`src/rtl/byte_encode_stream.sv`:
```
// Sequential ByteEncode_ELL: packs NUM_COEFFS ELL-bit coefficients into a little-endian
// byte stream through a small shift buffer, with valid/ready handshakes on both sides.
module byte_encode_stream #(
  parameter int unsigned ELL        = 12,
  parameter int unsigned NUM_COEFFS = 256,
  parameter int unsigned BYTE_COUNT = 32 * ELL,
  parameter int unsigned Q          = 3329
) (
  input  logic           i_clk,
  input  logic           i_rst,
  input  logic           i_start,
  input  logic           i_coeff_valid,
  output logic           o_coeff_ready,
  input  logic [ELL-1:0] i_coeff_data,
  output logic           o_byte_valid,
  input  logic           i_byte_ready,
  output logic [7:0]     o_byte_data,
  output logic           o_busy,
  output logic           o_done,
  output logic           o_err
);

  localparam int unsigned BufW  = ELL + 7;
  localparam int unsigned BcntW = $clog2(ELL + 8);
  localparam int unsigned CcntW = $clog2(NUM_COEFFS) + 1;
  localparam int unsigned OcntW = $clog2(BYTE_COUNT) + 1;

  typedef enum logic [1:0] {StIdle, StPack, StDone} state_e;

  state_e            r_state;
  logic [BufW-1:0]   r_buf;
  logic [BcntW-1:0]  r_bcnt;
  logic [CcntW-1:0]  r_ccnt;
  logic [OcntW-1:0]  r_ocnt;
  logic              r_busy;
  logic              r_done;
  logic              r_err;

  logic [BufW-1:0]   w_ext;
  logic [BufW-1:0]   w_shifted;
  logic              w_accept;
  logic              w_emit;
  logic              w_range_bad;
  logic              w_last_byte;

  // Ready only while fewer than 8 bits are buffered, valid only once 8 are: never both at once.
  assign o_coeff_ready = (r_state == StPack) && (r_bcnt < BcntW'(8)) &&
                         (r_ccnt < CcntW'(NUM_COEFFS));
  assign o_byte_valid  = (r_state == StPack) && (r_bcnt >= BcntW'(8));
  assign o_byte_data   = r_buf[7:0];
  assign o_busy        = r_busy;
  assign o_done        = r_done;
  assign o_err         = r_err;

  assign w_accept    = o_coeff_ready && i_coeff_valid;
  assign w_emit      = o_byte_valid && i_byte_ready;
  assign w_ext       = BufW'(i_coeff_data);
  assign w_shifted   = w_ext << r_bcnt;
  assign w_range_bad = (ELL == 12) && (32'(i_coeff_data) >= Q);
  assign w_last_byte = (r_ocnt == OcntW'(BYTE_COUNT - 1));

  always_ff @(posedge i_clk or posedge i_rst) begin
    if (i_rst) begin
      r_state <= StIdle;
      r_buf   <= '0;
      r_bcnt  <= '0;
      r_ccnt  <= '0;
      r_ocnt  <= '0;
      r_busy  <= 1'b0;
      r_done  <= 1'b0;
      r_err   <= 1'b0;
    end else begin
      case (r_state)
        StIdle: begin
          r_done <= 1'b0;
          if (i_start) begin
            r_state <= StPack;
            r_buf   <= '0;
            r_bcnt  <= '0;
            r_ccnt  <= '0;
            r_ocnt  <= '0;
            r_busy  <= 1'b1;
            r_err   <= 1'b0;
          end
        end
        StPack: begin
          if (w_accept) begin
            r_buf  <= r_buf | w_shifted;
            r_bcnt <= r_bcnt + BcntW'(ELL);
            r_ccnt <= r_ccnt + CcntW'(1);
            if (w_range_bad) begin
              r_err <= 1'b1;
            end
          end else if (w_emit) begin
            r_buf  <= r_buf >> 8;
            r_bcnt <= r_bcnt - BcntW'(8);
            r_ocnt <= r_ocnt + OcntW'(1);
            if (w_last_byte) begin
              r_state <= StDone;
              r_busy  <= 1'b0;
              r_done  <= 1'b1;
            end
          end
        end
        StDone: begin
          r_state <= StIdle;
          r_done  <= 1'b0;
        end
        default: begin
          r_state <= StIdle;
          r_busy  <= 1'b0;
          r_done  <= 1'b0;
        end
      endcase
    end
  end

endmodule

```
`config.mk`:
```
export PLATFORM = asap7
export DESIGN_NAME = byte_encode_stream
export DESIGN_NICKNAME = d
export VERILOG_FILES = /design/src/rtl/byte_encode_stream.sv
export SDC_FILE = /design/constraint.sdc
export NUM_CORES = 1
export LEC_CHECK = 0
export ABC_AREA = 1
export BUFFER_PORTS_ARGS = -buffer_cell BUFx2_ASAP7_75t_R
export CAP_MARGIN = 0
export CORE_UTILIZATION = 50
export CORNER = BC
export CTS_BUF_LIST = BUFx2_ASAP7_75t_R BUFx4_ASAP7_75t_R BUFx8_ASAP7_75t_R
export DETAILED_ROUTE_END_ITERATION = 10
export GPL_ROUTABILITY_DRIVEN = 1
export GPL_TIMING_DRIVEN = 0
export PLACE_DENSITY = 0.75
export REMOVE_ABC_BUFFERS = 1
export SLEW_MARGIN = 20
export SYNTH_ARGS = -nofsm -noshare
export SYNTH_HDL_FRONTEND = slang
export SYNTH_SLANG_ARGS = --single-unit
```
`constraint.sdc`:
```
# times in ps, capacitances in fF
create_clock -name i_clk -period 380 [get_ports i_clk]
set_input_delay 57 -clock i_clk [delete_from_list [all_inputs] [get_ports i_clk]]
set_output_delay 57 -clock i_clk [all_outputs]
set_load 0.5 [all_outputs]
```
After elaboration in Yosys (flattened, before gate mapping)
Cells that the tools add are included.
{ "word_totals": {"ff_bits": 48} }
{ "classes": {"n_addsub": 4, "n_lt_le_gt_ge": 4, "eq_ne": 10, "shifts": 1, "n_mux": 33, "n_bitwise": 2, "n_reduce_logical": 14} }
{ "op_table": {"columns": ["op", "n"], "rows": [
  ["$mux 19", 3],
  ["$pmux 19 s2", 1],
  ["$mux 10", 3],
  ["$pmux 10 s2", 1],
  ["$or 19x19->19", 1],
  ["$shl 12x5->19", 1],
  ["$mux 9", 2],
  ["$pmux 9 s2", 1],
  ["$mux 5", 3],
  ["$ge 12x12->1 const B", 1],
  ["$ne 2x2->1 const B", 6],
  ["$reduce_and 4->1", 3],
  ["$mux 1", 11],
  ["$add 10x1->10 const B", 1],
  ["$eq 10x9->1 const B", 1],
  ["$pmux 5 s2", 1],
  ["$add 9x1->9 const B", 1],
  ["$lt 9x9->1 const B", 1],
  ["$reduce_and 3->1", 3],
  ["$mux 2", 4],
  ["$add 5x4->5 const B", 1],
  ["$ge 5x4->1 const B", 1],
  ["$logic_and 1x1->1", 5],
  ["$lt 5x4->1 const B", 1],
  ["11 further kinds", 11]
]} }

Logic depth before layout (Yosys ltp)
Gate-level depths: netlist of run 1.
{ "logic_depth": {"depth_word": 6, "depth_mapped": 10, "ltp_nobuf": 9} }

Worst setup path before layout of run 1
OpenSTA, ideal clock, no wires.
{ "synth_timing": {"path_type": "register -> register", "from": "register r_state[1]", "to": "register r_ocnt[0]", "setup_time_ps": 14.7, "arrival_ps": 175.5, "required_ps": 365.3, "slack_ps": 189.9, "stages_incl_launch_ff": 8, "n_path_buf": 2, "cell_sequence": "DFFASRHQNx1 > INVx2 > NOR2x2 > BUFx4f > AOI21x1 > BUFx3 > AND3x1 > AO21x2"} }
{ "synth_between": {"elab_chain_cells": 6, "elab_cells_between_ends": 13, "classes_between": "4 x eq/ne; 1 x mux; 8 x reduce/logical"} }
{ "synth_lines": {"columns": ["item", "line_no", "rtl"], "rows": [
  ["start: declaration", "30", "state_e r_state;"],
  ["start signal: assignment", "64", "r_state <= StIdle;"],
  ["start signal: assignment", "77", "r_state <= StPack;"],
  ["start signal: assignment", "99", "r_state <= StDone;"],
  ["$eq 2x1->1", "47, 49, 73", null],
  ["$logic_and 1x1->1 (2 in a row)", "47", "assign o_coeff_ready = (r_state == StPack) && (r_bcnt < BcntW'(8)) &&"],
  ["$logic_and 1x1->1", "55", "assign w_accept = o_coeff_ready && i_coeff_valid;"],
  ["$ne 2x2->1 (no line)", null, null],
  ["$reduce_and 4->1 (no line)", null, null],
  ["end signal: assignment", "97", "r_ocnt <= r_ocnt + OcntW'(1);"],
  ["end: declaration", "34", "logic [OcntW-1:0] r_ocnt;"]
]} }
Several ways; a longest one is shown, not always the timed one.
A chain may end at the register's enable or synchronous reset.

Worst setup path after layout of run 1
{ "layout_timing": {"from": "register r_state[0]", "to": "register r_ccnt[7]"} }
{ "layout_between": {"elab_chain_cells": 6, "elab_cells_between_ends": 10, "classes_between": "3 x eq/ne; 1 x mux; 6 x reduce/logical"} }
{ "layout_lines": {"columns": ["item", "line_no", "rtl"], "rows": [
  ["$eq 2x1->1", "47, 73", null],
  ["$logic_and 1x1->1 (2 in a row)", "47", null],
  ["$logic_and 1x1->1", "55", null],
  ["$ne 2x2->1 (no line)", null, null],
  ["$reduce_and 3->1 (no line)", null, null],
  ["end signal: assignment", "90", "r_ccnt <= r_ccnt + CcntW'(1);"],
  ["end: declaration", "33", "logic [CcntW-1:0] r_ccnt;"]
]} }
Several ways; a longest one is shown, not always the timed one.

==> metrics.txt, run 1 <==
WS Path Type=reg2reg; initial DRC count=36; Worst VDD drop=0.00427 V; global-route wire length before repair=1.23 mm; number of antenna-violating nets in the routed design=0; xor/xnor cell area share of the yosys netlist=less than 1%; max_cap viols=0; Fin. Hold Viols=0; post-CTS setup buffer count=0; Total Routed Length=723 um; part of the Yosys area used for sequential elements=between 40% and 50%; cell count after synthesis=~330; power per cell area=about 18000 nW/um2; #FFs+latches synth=between 40 and 50; CTS tree=done; CORE AREA=85.3 um2; CTS Hold Buffers Added=0; top cells by area, synth=DFFASRHQNx1 (40%), NAND2x1 (12%), AOI21x1 (7.8%); WP data arrival=a little under 300 ps; post_cts resized=0; post-synth top area share=40.1%; highest metal used=M5; M4 wire length=42 um; vias in the first global route=2742; type of the worst min-delay path=reg2reg; io pins=30; status=completed; Clock Sinks=between 40 and 50; M2 wire length=292 um; slowest CP cell=NAND2x1; die footprint=128 um2; fin crit period=261 ps; initial core utilization=51.0%; DR WL/cell=roughly 1.6 um; Final TNS setup=0 ps; Simple-Gate Fraction of Synth Area=between 20% and 30%; share of layout cells above drive strength 1=20.6%; type of origin of the critical path=flip-flop; Num CTS Buffers=5; Worst-Skew Late Latency=roughly 42 ps; RD Place Congestion=0.552; clk root buf=BUFx2; Sw Share=44.2%; Clock Tree Buf Depth=2; slowest stage delay, CP=~59 ps; Std-Cell Rows=34; internal cell power=489 uW; WL M3=357 um; Post-synth top cells=NAND2x1 (58), DFFASRHQNx1 (46), INVx1 (46); Crit path required time=409 ps; Relative slew margins=51.4%; Net Switching=387 uW; Area Overhead vs Synth=12.2%; sequential cell area=~17 um2; largest family of logic cells by synthesized area=simple AND/OR/NAND/NOR gates; most used cell, CP=NAND2x1; worst slew pin tran=155 ps; count leader, synth=NAND2x1; distinct cell type count of the synthesized netlist=30; Total GRT Usage=7.49%; Pwr Total=roughly 880 uW; Critical Path, Cell by Cell=AND3x1 > INVx1 > NAND2x1 > NAND2x1 > AND2x2 > NOR2x1; First-pass DRT Iterations=2; crit-path max FO=11; Setup Viol. Count Final=0; combinational share of power=50.8%; ys async rst share=100%; final max-slew violation count=0; leakage=roughly 22 nW; die extent in x=11.3 um; multi-input logic area=22.0 um2; Post-DP HPWL=553 um; RSZ-0062 raised after global routing=no; dominant cell type by area after synthesis=DFFASRHQNx1; Port Buf Inserts=29; skew final=5.07 ps; Ys Warns=1; clock power share=10.8%; Critical Path Sink Type=flip-flop; DR vias/cell=6.10; register share of total power=between 30% and 40%; top_reg_cell synth=DFFASRHQNx1; # nets final=414; fmax=3830 MHz; diode count=0; Compound-Gate Fraction of Synth Area=23.0%; Placed Area=between 40 and 50 um2; synthesized area per cell=0.130 um2; fill count=476; pin count of the biggest net entering global routing=47; post-route cell area=48.8 um2; grt total ovfl=0; DIE HEIGHT=between 10 and 15 um; R2R setup slack=roughly 120 ps; area share of fa/ha/maj cells after synthesis=0%; clock slew at reported path FFs=~33 ps; DRC Markers=0; vias=2843; period utilisation layout=between 60% and 70%; Mapped Area=between 40 and 50 um2; Clock H-tree levels=2
==> logic make-up (layout without fill, tap and decap cells) <==
logic type | count (synthesis) | in the layout
and+or+nand+nor | 124 | 124
AOI/OAI and AO/OA | 91 | 91
buffers and inverters | 70 | 89
DFF | 46 | 46
xor gates and xnor gates | 2 | 2
other | 1 | 46
==> flip-flops by register name, indices dropped and copies added (netlist names) <==
register / flops
r_buf: 19
r_ocnt: 10
r_ccnt: 9
r_bcnt: 3
r_state: 2
o_busy: 1
o_done: 1
o_err: 1
==> metal layers <==
metal  global-route usage (%)  vias up
M5                       2.60        0
M2                       17.5     1579
M1                          -     1137
M7                          0        -
M6                          0        0
M4                       1.64       26
M3                       14.9      101
==> path summary, 6_finish.rpt <==
kind                        endpoint       start  depth (start not counted)
max reg2reg                r_ccnt[7]  r_state[0]                          6
min                        r_buf[12]   r_buf[12]                          1
min in group asynchronous   r_buf[3]       i_rst                          2
min reg2reg                r_buf[12]   r_buf[12]                          1
max in group asynchronous  r_ocnt[6]       i_rst                          2
max                        r_ccnt[7]  r_state[0]                          6
==> power by group through the flow <==
| stage | combinational [mW] | clock [mW] | sequential, mW |
|---|---|---|---|
| after floorplan | 0.376 | 0 | 0.336 |
| after global placement | 0.438 | 0 | 0.343 |
| after detailed placement | 0.447 | 0 | 0.344 |
| after CTS | 0.448 | 0.0955 | 0.338 |
| after global routing | 0.471 | 0.0994 | 0.344 |
| final | 0.445 | 0.0944 | 0.338 |
==> critical path: cells and delay by family (launching register included) <==
kind / cells / cell delay [ps]
buffers and inverters: 1 / 46
flip-flops: 1 / 55
AND/OR/NAND/NOR: 5 / 143
==> final cells by class <==
class | count | share of cell area [%]
clock buffers | 6 | 1.10
clock inverters | 2 | 0.299
inverters | 50 | 4.66
multi-input cells | 217 | 45.0
flip-flops and latches | 46 | 35.7
well taps | 68 | 4.06
tie cells | 46 | 4.12
repair buffers | 31 | 5.04
==> cell usage in the layout (no fill, tap or decap) <==
cell         count
BUFx2           34
TIEHIx1         46
AND4x1           3
OR4x1            5
AO21x2           1
INVx2            5
AOI211x1         1
OAI22x1          4
AND3x1           9
NAND3x2          1
NAND2x1         58
OA21x2          19
XOR2x2           2
NAND2x2          4
BUFx10           1
OAI21x1         15
NAND3x1          2
AO32x1           1
OR2x2            1
AOI21x1         29
INVx1           45
AND2x2           8
INVx4            1
DFFASRHQNx1     46
AOI22x1          2
NOR2x1          31
INVx3            1
NOR2x2           2
BUFx8            1
AO21x1          19
BUFx6f           1
==> stage by stage <==
| stage | utilization [%] | hold slack, ps | cells | worst slack, ps |
|---|---|---|---|---|
| floorplan | - | 37.7 | 359 | 129 |
| detailed placement | 56.5 | 39.2 | 458 | 108 |
| global placement | 56.1 | 38.9 | 456 | 104 |
| CTS | 57.3 | 38.1 | 466 | 118 |
| finish | 57.3 | 39.1 | 466 | 119 |
| global route | 57.3 | 38.3 | 466 | 109 |
No activity file was read; power rests on OpenSTA's default activity.
==> run 2: changes to the inputs <==
PLACE_DENSITY = 0.77   (was 0.75)
clock period = 210 ps   (was 380 ps; I/O delays follow)
==> run 2 against run 1 <==
Net effect:
- flip-flop and latch count unchanged
- sequential share of layout area down 1.5 points
- wire length increased by 2.9%
- fmax up 29%
- clock skew fell by 0.26 ps
- total power grew 88%
- final area grew 4.3%
- non-clock buffer count increased by 23
- sequential power up 72%
- largest power group unchanged
- clock power up 59%
==> metrics.txt, run 2 (same netlist as run 1, synthesis figures left out) <==
status=completed (unchanged); die extent in x=11.3 um (unchanged); Fin. Hold Viols=0 (unchanged); Num CTS Buffers=5 (unchanged); Worst VDD drop=0.00764 V (was 0.00427 V); register share of total power=35.4% (was 38.5%); Reg with most FFs=r_buf (unchanged); commonest cells after routing, fill and taps aside=NAND2x1 (57), DFFASRHQNx1 (46), TIEHIx1 (46), INVx1 (44), BUFx2 (34) (was NAND2x1 (58), DFFASRHQNx1 (46), TIEHIx1 (46), INVx1 (45), BUFx2 (34)); Final TNS setup=0 ps (unchanged); Std-Cell Rows=34 (unchanged); Clock Tree Buf Depth=2 (unchanged); pin count of the biggest net entering global routing=47 (unchanged); First-pass DRT Iterations=3 (was 2); CORE AREA=85.3 um2 (unchanged); multi-input logic area=22.1 um2 (was 22.0 um2); die footprint=128 um2 (unchanged); Sw Share=43.8% (was 44.2%); max_cap viols=0 (unchanged); Critical Path Start=r_ocnt[0] (was r_state[0]); io pins=30 (unchanged); Net Switching=722 uW (was 387 uW); Total Routed Length=744 um (was 723 um); Final Hold Slack=15.1 ps (was 39.1 ps); Placed Area=48.2 um2 (unchanged); Clock Sinks=46 (unchanged); WP data arrival=233 ps (was 290 ps); period utilisation layout=96.6% (was 68.7%); Critical R2R Launch=r_ocnt[0] (was r_state[0]); Worst R2R Path Depth=7 (was 6); Post-DP HPWL=548 um (was 553 um); DR WL/cell=1.52 um (was 1.55 um); Port Buf Inserts=29 (unchanged); leakage=24.8 nW (was 22.5 nW); RD Place Congestion=0.543 (was 0.552); type of origin of the critical path=flip-flop (unchanged); sequential cell area=17.4 um2 (unchanged); Total GRT Usage=7.49% (about the same); Relative slew margins=51.7% (was 51.4%); share of layout cells above drive strength 1=25.7% (was 20.6%); Setup Viol. Count Final=0 (unchanged); fill count=496 (was 476); number of antenna-violating nets in the routed design=0 (unchanged); clock slew at reported path FFs=33 ps (about the same); Area Overhead vs Synth=17.1% (was 12.2%); commonest non-fill, non-tap cell in the layout=NAND2x1 (unchanged); combinational share of power=55.5% (was 50.8%); CTS tree=done (unchanged); post-route cell area=50.9 um2 (was 48.8 um2); skew final=4.81 ps (was 5.07 ps); diode count=0 (unchanged); fin crit period=203 ps (was 261 ps); WS Path Type=reg2reg (unchanged); global-route wire length before repair=1.23 mm (about the same); # nets final=437 (was 414); Clock H-tree levels=2 (unchanged); initial core utilization=51.0% (unchanged); type of the worst min-delay path=in2reg (was reg2reg); Worst-Skew Late Latency=42 ps (about the same); fmax=4930 MHz (was 3830 MHz); DR vias/cell=6.21 (was 6.10); crit-path max FO=6 (was 11); max FFs per register=19 (unchanged); Top Registers=r_buf: 19 flops, r_ocnt: 10 flops, r_ccnt: 9 flops (unchanged); final max-slew violation count=0 (unchanged); R2R setup slack=7 ps (was 119 ps); CTS Hold Buffers Added=0 (unchanged); DRC Markers=0 (unchanged); worst slew pin tran=155 ps (about the same); clk root buf=BUFx2 (unchanged); clock power share=9.1% (was 10.8%); internal cell power=927 uW (was 489 uW); initial DRC count=50 (was 36); vias in the first global route=2798 (was 2742); critical path endpoint=r_ocnt[6] (was r_ccnt[7]); vias=3036 (was 2843); grt total ovfl=0 (unchanged); power per cell area=32400 nW/um2 (was 18000 nW/um2); Critical Path Sink Type=flip-flop (unchanged); r2r endpoint=r_ocnt[6] (was r_ccnt[7]); DIE HEIGHT=11.3 um (unchanged); Crit path required time=240 ps (was 409 ps)
## run 2: cell count changes in the layout (fill, tap and decap cells not counted)
cell	before	now
NAND2x1	58	57
INVx2	5	6
INVx4	1	0
BUFx3	0	21
INVx1	45	44
AND3x2	0	1
INVx3	1	3
BUFx6f	1	3
BUFx8	1	0
NAND2x2	4	5
AND3x1	9	8
## run 2: worst min-delay path by stage
stage | slack (ps) | startpoint | cells past startpoint | to
6_report | 15 | i_coeff_data[11] | 4 | o_err
5_1_grt | 13 | i_coeff_data[11] | 4 | o_err
4_1_cts | 14 | i_coeff_valid | 4 | r_bcnt[4]
3_5_place_dp | 39 | r_buf[12] | 1 | r_buf[12]
3_3_place_gp | 39 | r_buf[10] | 1 | r_buf[10]
2_1_floorplan | 38 | r_buf[10] | 1 | r_buf[10]
## run 2: routing by layer
metal  GRT usage [%]  wire length, um
M3              16.0              394
M5              2.37               28
M7                 0                0
M6                 0                0
M4              2.09               49
M2              16.0              272
## run 2: critical path, stage by stage, from the launching register on
cell and delay (ps):
DFFASRHQNx1 56, NOR2x1 26, NAND2x1 20, NOR2x1 19
NAND3x2 25, INVx1 10, NAND2x1 12, AND3x1 20
## run 2: layout make-up
cell class	count	share of cell area, %
Clock buffer	5	0.716
Clock inverter	3	0.372
Inverter	50	4.52
Multi-Input combinational cell	217	43.3
Sequential cell	46	34.2
Tap cell	68	3.89
Tie cell	46	3.95
Timing Repair Buffer	54	9.02
## run 2: repair_timing
action,in CTS,in global routing
setup endpoints to repair,43,17
hold endpoints to repair,0,0
setup buffers,14,9
gates resized for setup,4,0
pin swaps,3,5
## run 2: power by group through the flow
| stage | logic, mW | registers, mW | clock network, mW |
|---|---|---|---|
| global route | 0.961 | 0.593 | 0.159 |
| CTS | 0.879 | 0.584 | 0.152 |
| detailed placement | 0.805 | 0.623 | 0 |
| global placement | 0.792 | 0.620 | 0 |
| finish | 0.916 | 0.583 | 0.150 |
| floorplan | 0.680 | 0.607 | 0 |
## run 2: metrics by stage
stage / instances / setup slack (ps) / total power [mW] / util, %
floorplan: 359 / -41.1 / 1.29 / -
finish: 489 / 7.23 / 1.65 / 59.7
detailed placement: 458 / -46.7 / 1.43 / 56.5
CTS: 480 / 1.22 / 1.62 / 58.8
global route: 489 / -0.408 / 1.71 / 59.7
global placement: 456 / -65.0 / 1.41 / 56.1
==> run 3: changes to the inputs <==
CELL_PAD_IN_SITES_DETAIL_PLACEMENT = 2   (was not set)
CELL_PAD_IN_SITES_GLOBAL_PLACEMENT = 2   (was not set)
CORE_ASPECT_RATIO = 1.5   (was not set)
CORE_UTILIZATION = 37   (was 50)
PLACE_DENSITY = 0.84   (was 0.77)
==> run 3 against run 2 <==
Net effect:
- hold slack got worse by 1.2 ps
- sequential power barely moved
- final area rose by 1.5%
- sequential share of layout area fell by 0.51 points
- global-route usage fell by 0.35 points
- critical path depth rose by 3
- first-iteration DRC count fell by 32%
- worst setup slack got worse by 2.7 ps
- combinational power rose by 0.5%
- clock power rose by 24%
- final cell count rose by 4.9%
==> metrics.txt, run 3 (same netlist as run 1, synthesis figures left out) <==
CTS tree=done (unchanged); Layout Utilization=45.3% (was 59.7%); Relative slew margins=49.4% (was 51.7%); Port Buf Inserts=29 (unchanged); share of layout cells above drive strength 1=25.2% (was 25.7%); type of the worst min-delay path=in2reg (unchanged); commonest non-fill, non-tap cell in the layout=NAND2x1 (unchanged); Finished Layout Cells=513 (was 489); DR WL/cell=1.83 um (was 1.52 um); leakage=24.9 nW (was 24.8 nW); die footprint=166 um2 (was 128 um2); r2r endpoint=r_ccnt[3] (was r_ocnt[6]); Area Overhead vs Synth=18.8% (was 17.1%); fin crit period=205 ps (was 203 ps); Post-DP HPWL=688 um (was 548 um); Top Registers=r_buf: 19 flops, r_ocnt: 10 flops, r_ccnt: 9 flops (unchanged); Setup Viol. Count Final=0 (unchanged); Critical R2R Launch=r_state[1] (was r_ocnt[0]); Worst R2R Path Depth=10 (was 7); vias=3016 (was 3036); Critical Path Sink Type=flip-flop (unchanged); max FFs per register=19 (unchanged); initial DRC count=34 (was 50); Clock Sinks=46 (unchanged); R2R setup slack=5 ps (was 7 ps); io pins=30 (unchanged); Placed Instances=486 (was 458); die extent in x=10.9 um (was 11.3 um); Worst VDD drop=0.00546 V (was 0.00764 V); clk root buf=BUFx4 (was BUFx2); status=completed (unchanged); diode count=0 (unchanged); WS Path Type=reg2reg (unchanged); Num CTS Buffers=5 (unchanged); WP data arrival=238 ps (was 233 ps); global-route wire length before repair=1.52 mm (was 1.23 mm); crit-path max FO=7 (was 6); First-pass DRT Iterations=3 (unchanged); Clock H-tree levels=2 (unchanged); vias in the first global route=3106 (was 2798); skew final=3.40 ps (was 4.81 ps); Std-Cell Rows=48 (was 34); grt total ovfl=0 (unchanged); period utilisation layout=97.8% (was 96.6%); power per cell area=32700 nW/um2 (was 32400 nW/um2); Total Routed Length=938 um (was 744 um); Fin. Hold Viols=0 (unchanged); Hold Path End=r_bcnt[4] (was o_err); Total GRT Usage=7.14% (was 7.49%); fmax=4870 MHz (was 4930 MHz); # nets final=433 (was 437); pin count of the biggest net entering global routing=47 (unchanged); commonest cells after routing, fill and taps aside=NAND2x1 (57), DFFASRHQNx1 (46), TIEHIx1 (46), INVx1 (44) (was NAND2x1 (57), DFFASRHQNx1 (46), TIEHIx1 (46), INVx1 (44), BUFx2 (34)); clock slew at reported path FFs=22 ps (was 33 ps); type of origin of the critical path=flip-flop (unchanged); Clock Tree Buf Depth=2 (unchanged); Worst-Skew Late Latency=44 ps (was 42 ps); DR vias/cell=5.88 (was 6.21); CORE AREA=114 um2 (was 85.3 um2); Crit path required time=242 ps (was 240 ps); max_cap viols=0 (unchanged); Reg with most FFs=r_buf (unchanged); CTS Hold Buffers Added=0 (unchanged); initial core utilization=38.2% (was 51.0%); DIE HEIGHT=15.3 um (was 11.3 um); worst slew pin tran=162 ps (was 155 ps); RSZ-0062 raised after global routing=yes; hold path cells=4 (unchanged); DRC Markers=0 (unchanged); number of antenna-violating nets in the routed design=0 (unchanged); hold path startpoint=i_coeff_valid (was i_coeff_data[11]); RD Place Congestion=0.515 (was 0.543); Final Hold Slack=13.9 ps (was 15.1 ps); final max-slew violation count=0 (unchanged)
==> run 3: worst max-delay path, stage by stage (launching register included) <==
cell and delay, ps:
DFFASRHQNx1 49, INVx2 11, NOR2x2 13, NAND2x2 16
NOR2x2 15, NAND2x2 19, BUFx6f 16, NAND2x2 9
BUFx6f 17, NOR2x1 8, AO21x1 13
==> run 3: metal layers <==
metal	wire (um)	track usage, %
M2	333	12.8
M7	0	0
M4	31	1.31
M6	0	0
M3	541	17.4
M5	31	2.66
==> run 3: report_power, final <==
group          internal [mW]  switching, mW
clock network         0.0691          0.116
logic                  0.419          0.502
registers              0.462          0.125
==> run 3: area by class of cell <==
class                   instances  area, um2
well taps                      96       2.80
flip-flops and latches         46       17.4
inverters                      50       2.30
clock inverters                 2      0.160
clock buffers                   6      0.583
multi-input cells             217       22.1
tie cells                      46       2.01
fillers                       781       62.4
repair buffers                 50       4.30
==> run 3: worst max-delay path by stage <==
stage / startpoint / endpoint / slack [ps] / depth (start not counted)
2_1_floorplan: r_state[1] / r_bcnt[3] / -41 / 9
3_3_place_gp: r_state[1] / r_bcnt[3] / -72 / 9
3_5_place_dp: r_state[0] / r_ccnt[7] / -54 / 6
4_1_cts: r_bcnt[4] / r_ocnt[6] / 0.7 / 8
5_1_grt: r_bcnt[4] / r_ocnt[6] / -3 / 8
6_report: r_state[1] / r_ccnt[3] / 5 / 10
==> run 3: per-stage QoR <==
| stage | area (um2) | worst slack [ps] | TNS (ps) | total power [mW] |
|---|---|---|---|---|
| final | 51.7 | 4.54 | 0 | 1.69 |
| after global routing | 51.7 | -2.71 | -3.74 | 1.77 |
| after CTS | 50.9 | 0.737 | 0 | 1.67 |
| after detailed placement | 49.0 | -54.5 | -1327 | 1.45 |
| after global placement | 48.6 | -71.8 | -1960 | 1.42 |
| after floorplan | 43.7 | -41.1 | -814 | 1.29 |
==> run 3: timing repair <==
action,in CTS,in global routing
pin swaps,3,3
cloned,0,0
setup buffers,12,7
gates resized for setup,4,1
setup endpoints to repair,43,28
